<file path="src/rtl/fir_pkg.sv">
// Shared definitions for the time-multiplexed FIR MAC sequencer.
// Contents:
//   - default parameter values (TAPS, DW, CW, AW)
//   - DEFAULT_COEFF: reset image of the coefficient store. Entries at
//     index 10 and above are zero.
//   - state_t: sequencer states
//   - accumulator guard bits and the default accumulator width
package fir_pkg;

  localparam int TAPS_DEF = 10;
  localparam int DW_DEF   = 32;
  localparam int CW_DEF   = 32;
  localparam int AW_DEF   = 4;
  localparam int MAX_TAPS = 16;

  // Four guard bits cover the growth from summing up to 16 products.
  localparam int ACC_GUARD = 4;
  localparam int ACC_W_DEF = DW_DEF + CW_DEF + ACC_GUARD;

  localparam int DEFAULT_COEFF [MAX_TAPS] = '{
    -3, 4, 6, -2, -5, 3, 7, 2, -1, 4, 0, 0, 0, 0, 0, 0
  };

  typedef enum logic [1:0] {
    IDLE,
    ACC,
    DONE
  } state_t;

endpackage

</file>
<file path="src/rtl/fir_coeff_regfile.sv">
// Coefficient store for the FIR sequencer.
// It holds TAPS registers of CW bits. The read port is combinational and is
// indexed by the current tap. The write port is gated.
// Ports:
//   clk, reset  clock and synchronous active-high reset. Reset loads the
//               package default coefficients.
//   we          write strobe
//   enable      write enable from the sequencer (high only in IDLE)
//   addr, data  write index and value. Writes to an index >= TAPS are dropped.
//   raddr       read index (tap counter)
//   rdata       coefficient at raddr
module fir_coeff_regfile
  import fir_pkg::*;
#(
  parameter int TAPS = TAPS_DEF,
  parameter int CW   = CW_DEF,
  parameter int AW   = AW_DEF
) (
  input  logic                 clk,
  input  logic                 reset,
  input  logic                 we,
  input  logic                 enable,
  input  logic [AW-1:0]        addr,
  input  logic signed [CW-1:0] data,
  input  logic [AW-1:0]        raddr,
  output logic signed [CW-1:0] rdata
);

  // The limit is one bit wider than addr so that TAPS = 2**AW still compares correctly.
  localparam logic [AW:0] TAPS_LIM = (AW + 1)'(TAPS);

  logic signed [CW-1:0] regs [TAPS];
  logic                 write_ok;

  assign write_ok = we && enable && ({1'b0, addr} < TAPS_LIM);

  always_ff @(posedge clk) begin
    if (reset) begin
      for (int i = 0; i < TAPS; i++) begin
        regs[i] <= CW'(DEFAULT_COEFF[i]);
      end
    end else if (write_ok) begin
      regs[addr] <= data;
    end
  end

  assign rdata = regs[raddr];

endmodule

</file>
<file path="src/rtl/fir_mac_sequencer.sv">
// Time-multiplexed FIR controller.
// It owns the tap delay line and the coefficient store. One shared
// multiply-accumulate unit processes one tap per cycle.
// Ports:
//   clk, reset         clock and synchronous active-high reset
//   s_valid/s_ready    upstream sample handshake; s_data is the signed sample
//   m_valid/m_ready    downstream result handshake; m_data is the signed result
//   cfg_we/addr/data   runtime coefficient write. It commits only in IDLE.
//   busy               high whenever the sequencer is not in IDLE
module fir_mac_sequencer
  import fir_pkg::*;
#(
  parameter int TAPS = TAPS_DEF,
  parameter int DW   = DW_DEF,
  parameter int CW   = CW_DEF,
  parameter int AW   = AW_DEF
) (
  input  logic                 clk,
  input  logic                 reset,
  input  logic                 s_valid,
  output logic                 s_ready,
  input  logic signed [DW-1:0] s_data,
  output logic                 m_valid,
  input  logic                 m_ready,
  output logic signed [DW-1:0] m_data,
  input  logic                 cfg_we,
  input  logic [AW-1:0]        cfg_addr,
  input  logic signed [CW-1:0] cfg_data,
  output logic                 busy
);

  localparam int              ACC_W    = DW + CW + ACC_GUARD;
  localparam logic [AW-1:0]   LAST_TAP = AW'(TAPS - 1);

  state_t                     state;
  logic signed [DW-1:0]       delay [TAPS];
  logic [AW-1:0]              tap;
  logic signed [ACC_W-1:0]    acc;
  logic signed [ACC_W-1:0]    acc_next;
  logic signed [CW-1:0]       coeff;
  logic signed [DW+CW-1:0]    product;

  fir_coeff_regfile #(
    .TAPS (TAPS),
    .CW   (CW),
    .AW   (AW)
  ) u_coeff (
    .clk    (clk),
    .reset  (reset),
    .we     (cfg_we),
    .enable (state == IDLE),
    .addr   (cfg_addr),
    .data   (cfg_data),
    .raddr  (tap),
    .rdata  (coeff)
  );

  // Shared MAC. The full-width signed product is sign-extended into the guard bits.
  assign product  = delay[tap] * coeff;
  assign acc_next = acc + {{ACC_GUARD{product[DW+CW-1]}}, product};

  assign s_ready = (state == IDLE);
  assign busy    = (state != IDLE);

  always_ff @(posedge clk) begin
    if (reset) begin
      state   <= IDLE;
      tap     <= '0;
      acc     <= '0;
      m_data  <= '0;
      m_valid <= 1'b0;
      for (int i = 0; i < TAPS; i++) begin
        delay[i] <= '0;
      end
    end else begin
      case (state)
        IDLE: begin
          if (s_valid) begin
            for (int i = TAPS - 1; i > 0; i--) begin
              delay[i] <= delay[i-1];
            end
            delay[0] <= s_data;
            acc      <= '0;
            tap      <= '0;
            state    <= ACC;
          end
        end
        ACC: begin
          acc <= acc_next;
          tap <= tap + 1'b1;
          // The last tap's sum is captured straight into the output register,
          // so m_data is ready when DONE is entered.
          if (tap == LAST_TAP) begin
            m_data  <= acc_next[DW-1:0];
            m_valid <= 1'b1;
            state   <= DONE;
          end
        end
        DONE: begin
          if (m_ready) begin
            m_valid <= 1'b0;
            state   <= IDLE;
          end
        end
        default: state <= IDLE;
      endcase
    end
  end

endmodule

</file>
<file path="config.mk">
export PLATFORM = ihp-sg13g2
export DESIGN_NAME = fir_mac_sequencer
export DESIGN_NICKNAME = d
export VERILOG_FILES = /design/src/rtl/fir_pkg.sv /design/src/rtl/fir_coeff_regfile.sv /design/src/rtl/fir_mac_sequencer.sv
export SDC_FILE = /design/constraint.sdc
export NUM_CORES = 2
export LEC_CHECK = 0
export BUFFER_PORTS_ARGS = -buffer_cell sg13g2_buf_2
export CAP_MARGIN = 20
export CORE_MARGIN = 24
export CORE_UTILIZATION = 65
export CTS_CLUSTER_SIZE = 8
export DETAILED_ROUTE_END_ITERATION = 6
export PLACE_DENSITY_LB_ADDON = 0.08
export SLEW_MARGIN = 40
export SYNTH_ARGS = -nofsm -noshare
export SYNTH_HDL_FRONTEND = slang
export SYNTH_HIERARCHICAL = 1
export SYNTH_SLANG_ARGS = --single-unit
</file>
<file path="constraint.sdc">
create_clock -name clk -period 17.55 [get_ports clk]
set_input_delay 3.51 -clock clk [delete_from_list [all_inputs] [get_ports clk]]
set_output_delay 3.51 -clock clk [all_outputs]
set_load 0.01 [all_outputs]
</file>
==> flow_summary.json <==
{
  "status": "complete, but fails checks",
  "violations": "fanout limit",
  "io_buffer_count": 107,
  "fin_nets": 8674,
  "crit_top_cell": "a221oi_1",
  "gp_congestion": 0.555,
  "postCtsSetupRepairBufs": 0,
  "cts_max_level": 4,
  "synth_warnings": 13,
  "fin_crit_sh_pct": 48.9,
  "synth_comb_area_leader": "simple AND/OR/NAND/NOR gates",
  "rows": 107,
  "path_buf_inv": 6,
  "worst_slack_ns": 8.97,
  "cp-start-kind": "flip-flop",
  "cts_root_buf": "buf_16",
  "final_cell_mix": "nand2_1, a21oi_1, xnor2_1",
  "drv_fanout": 1,
  "fin_crit_ns": 8.58,
  "synthSimpleGateAreaFrac_pct": 23.8,
  "placed_cell_area_mm2": 0.112,
  "setup_viol": 0,
  "critPathSlowestCell": "nand3_1",
  "drt_wl_total_um": 235000,
  "rsz0062_at_grt": "false",
  "cts_hold_buf": 0,
  "synth_compound_area_share_pct": 16.1,
  "endpoint_kind": "flip-flop",
  "vias_per_cell": 6.41,
  "pre_cts_slack_ns": 9.17,
  "ios": 108,
  "finalHoldViolCount": 0,
  "grt_pass1_vias": 53500,
  "synth-main-ff-cell": "dfrbpq_1",
  "first_iter_violations": 3783,
  "slew_viol_final": 0,
  "diodes": 0,
  "hold_path_startpoint": "delay[7][0]",
  "design_area_mm2": 0.117,
  "place_hpwl_um": 191000,
  "muxShareOfSynthArea_pct": 7.41,
  "relSlewSlack_pct": 50.1,
  "wl_per_cell_um": 27.4,
  "taps": 0,
  "ys_seq_area_share_pct": 32.0,
  "criticalPathCategory": "reg -> reg",
  "clkLatencyLatePin_ns": 0.38,
  "antenna_found_initial": 2,
  "clkSinkCount": 715,
  "crit_family": "compound AO/OA/AOI/OAI gates",
  "worstPathRequired_ns": 17.81,
  "reg2reg_from": "tap[2]",
  "cts.reportedPaths.clkPinSlew_ns": 0.03,
  "synth_seq_cells": 715,
  "cp-startpoint": "tap[2]",
  "fin_skew_ns": 0.0434,
  "final_util_pct": 70.8,
  "coreArea_mm2": 0.166,
  "layout-drive-gt1-share_pct": 3.93,
  "cp.arrival_ns": 8.84,
  "hp-class": "reg -> reg",
  "ir_drop_uv": 8310,
  "areaGrowthSynthToFinish_pct": 7.22,
  "num_vias": 55200,
  "critPathMaxFanout": 8,
  "grt_start_max_net_pins": 17,
  "fmax_mhz": 117,
  "p_per_area_mw_per_mm2": 69.7,
  "cts_tree": "built",
  "die_height_um": 458,
  "slowest_delay_ns": 0.48,
  "cts_resized": 0,
  "die-area_mm2": 0.210,
  "drc": 0,
  "die_w_um": 458,
  "cap_violations": 0,
  "tns_ns": 0,
  "grt_use_total_pct": 14.1,
  "tightest_slew_ns": 1.25,
  "ys_types": 43,
  "synthXorXnorAreaFrac_pct": 12.8,
  "ctsLongestPathBuffers": 3,
  "final_common_cell": "nand2_1",
  "drtPass1Iterations": 5,
  "synth_area_mm2": 0.109,
  "cts_inserted_buffers": 107,
  "power.static_leakage_nw": 3600,
  "grt-ovfl-total": 0,
  "synthCells": 7885,
  "final_antenna_net_count": 0,
  "grt_pass1_wl_um": 361000,
  "syn_avg_cell_area_um2": 13.9,
  "start_util_pct": 66.0
}
-- metal layers --
layer,up-vias,GRT usage [%],routed length [µm]
Metal1,27900,-,-
Metal3,2037,22.6,104000
Metal2,25200,33.8,115000
Metal5,-,0.102,817
Metal4,99,1.05,16500
-- cells by family (layout without fill, tap and decap cells) --
group                     Yosys count  count (layout)
buffers and inverters             974             983
and+or+nand+nor                  3077            3077
other                               2             715
DFF                               715             715
xor gates and xnor gates          966             966
muxes                             351             351
AOI/OAI and AO/OA                1800            1800
-- worst register-to-register path: cells and delay by family, from the launching register on --
| kind | cells | stage delay [ns] |
|---|---|---|
| DFF | 1 | 0.26 |
| muxes | 2 | 0.55 |
| buffers and inverters | 6 | 1.45 |
| AOI/OAI and AO/OA | 20 | 3.42 |
| and+or+nand+nor | 11 | 1.91 |
| xor gates and xnor gates | 5 | 0.93 |
-- registers in the layout, summed over array words and instances, names as in the netlist, named ones only --
| name | flops |
|---|---|
| delay | 320 |
| u_coeff/regs | 320 |
| m_data | 32 |
| acc | 32 |
| tap | 4 |
| state | 2 |
| m_valid | 1 |
-- through the flow --
step / hold WS [ns] / total power [W] / cells
floorplan: 0.272 / 0.00596 / 8598
global placement: 0.281 / 0.00655 / 8492
detailed placement: 0.285 / 0.00669 / 8492
CTS: 0.258 / 0.00812 / 8607
global route: 0.254 / 0.00867 / 8607
finish: 0.292 / 0.00818 / 8607
-- report_power, final --
part / switching [W] / internal (W)
clock: 0.000492 / 0.000935
sequential: 0.0000178 / 0.00222
combinational: 0.00275 / 0.00175
-- area by class of cell --
type | instances | area (µm²)
tie | 715 | 5190
timing repair buffer | 703 | 5300
fill | 8050 | 48400
multi-input combinational | 6194 | 65800
clock buffer | 113 | 5130
clock inverter | 2 | 16.3
sequential | 715 | 35000
inverter | 165 | 902
-- path summary, 6_finish.rpt --
kind,to,slack (ns),cells past startpoint
worst min register to register,delay[8][0],0.29,2
worst min-delay path,delay[8][0],0.29,2
worst max-delay path,m_data[30],8.97,44
worst max register to register,m_data[30],8.97,44
-- Yosys cell counts, types with 168 or more instances --
cell type	count	share of area, %
xnor2_1	740	9.8
buf_1	508	3.4
a21oi_1	750	6.2
nor3_1	168	1.4
mux2_1	260	4.3
buf_2	172	1.4
o21ai_1	680	5.6
nor2_1	385	2.6
xor2_1	226	3.0
nand2_1	1482	9.8
nand3b_1	169	2.0
dfrbpq_1	715	32
Power figures use the tool's default switching activity.
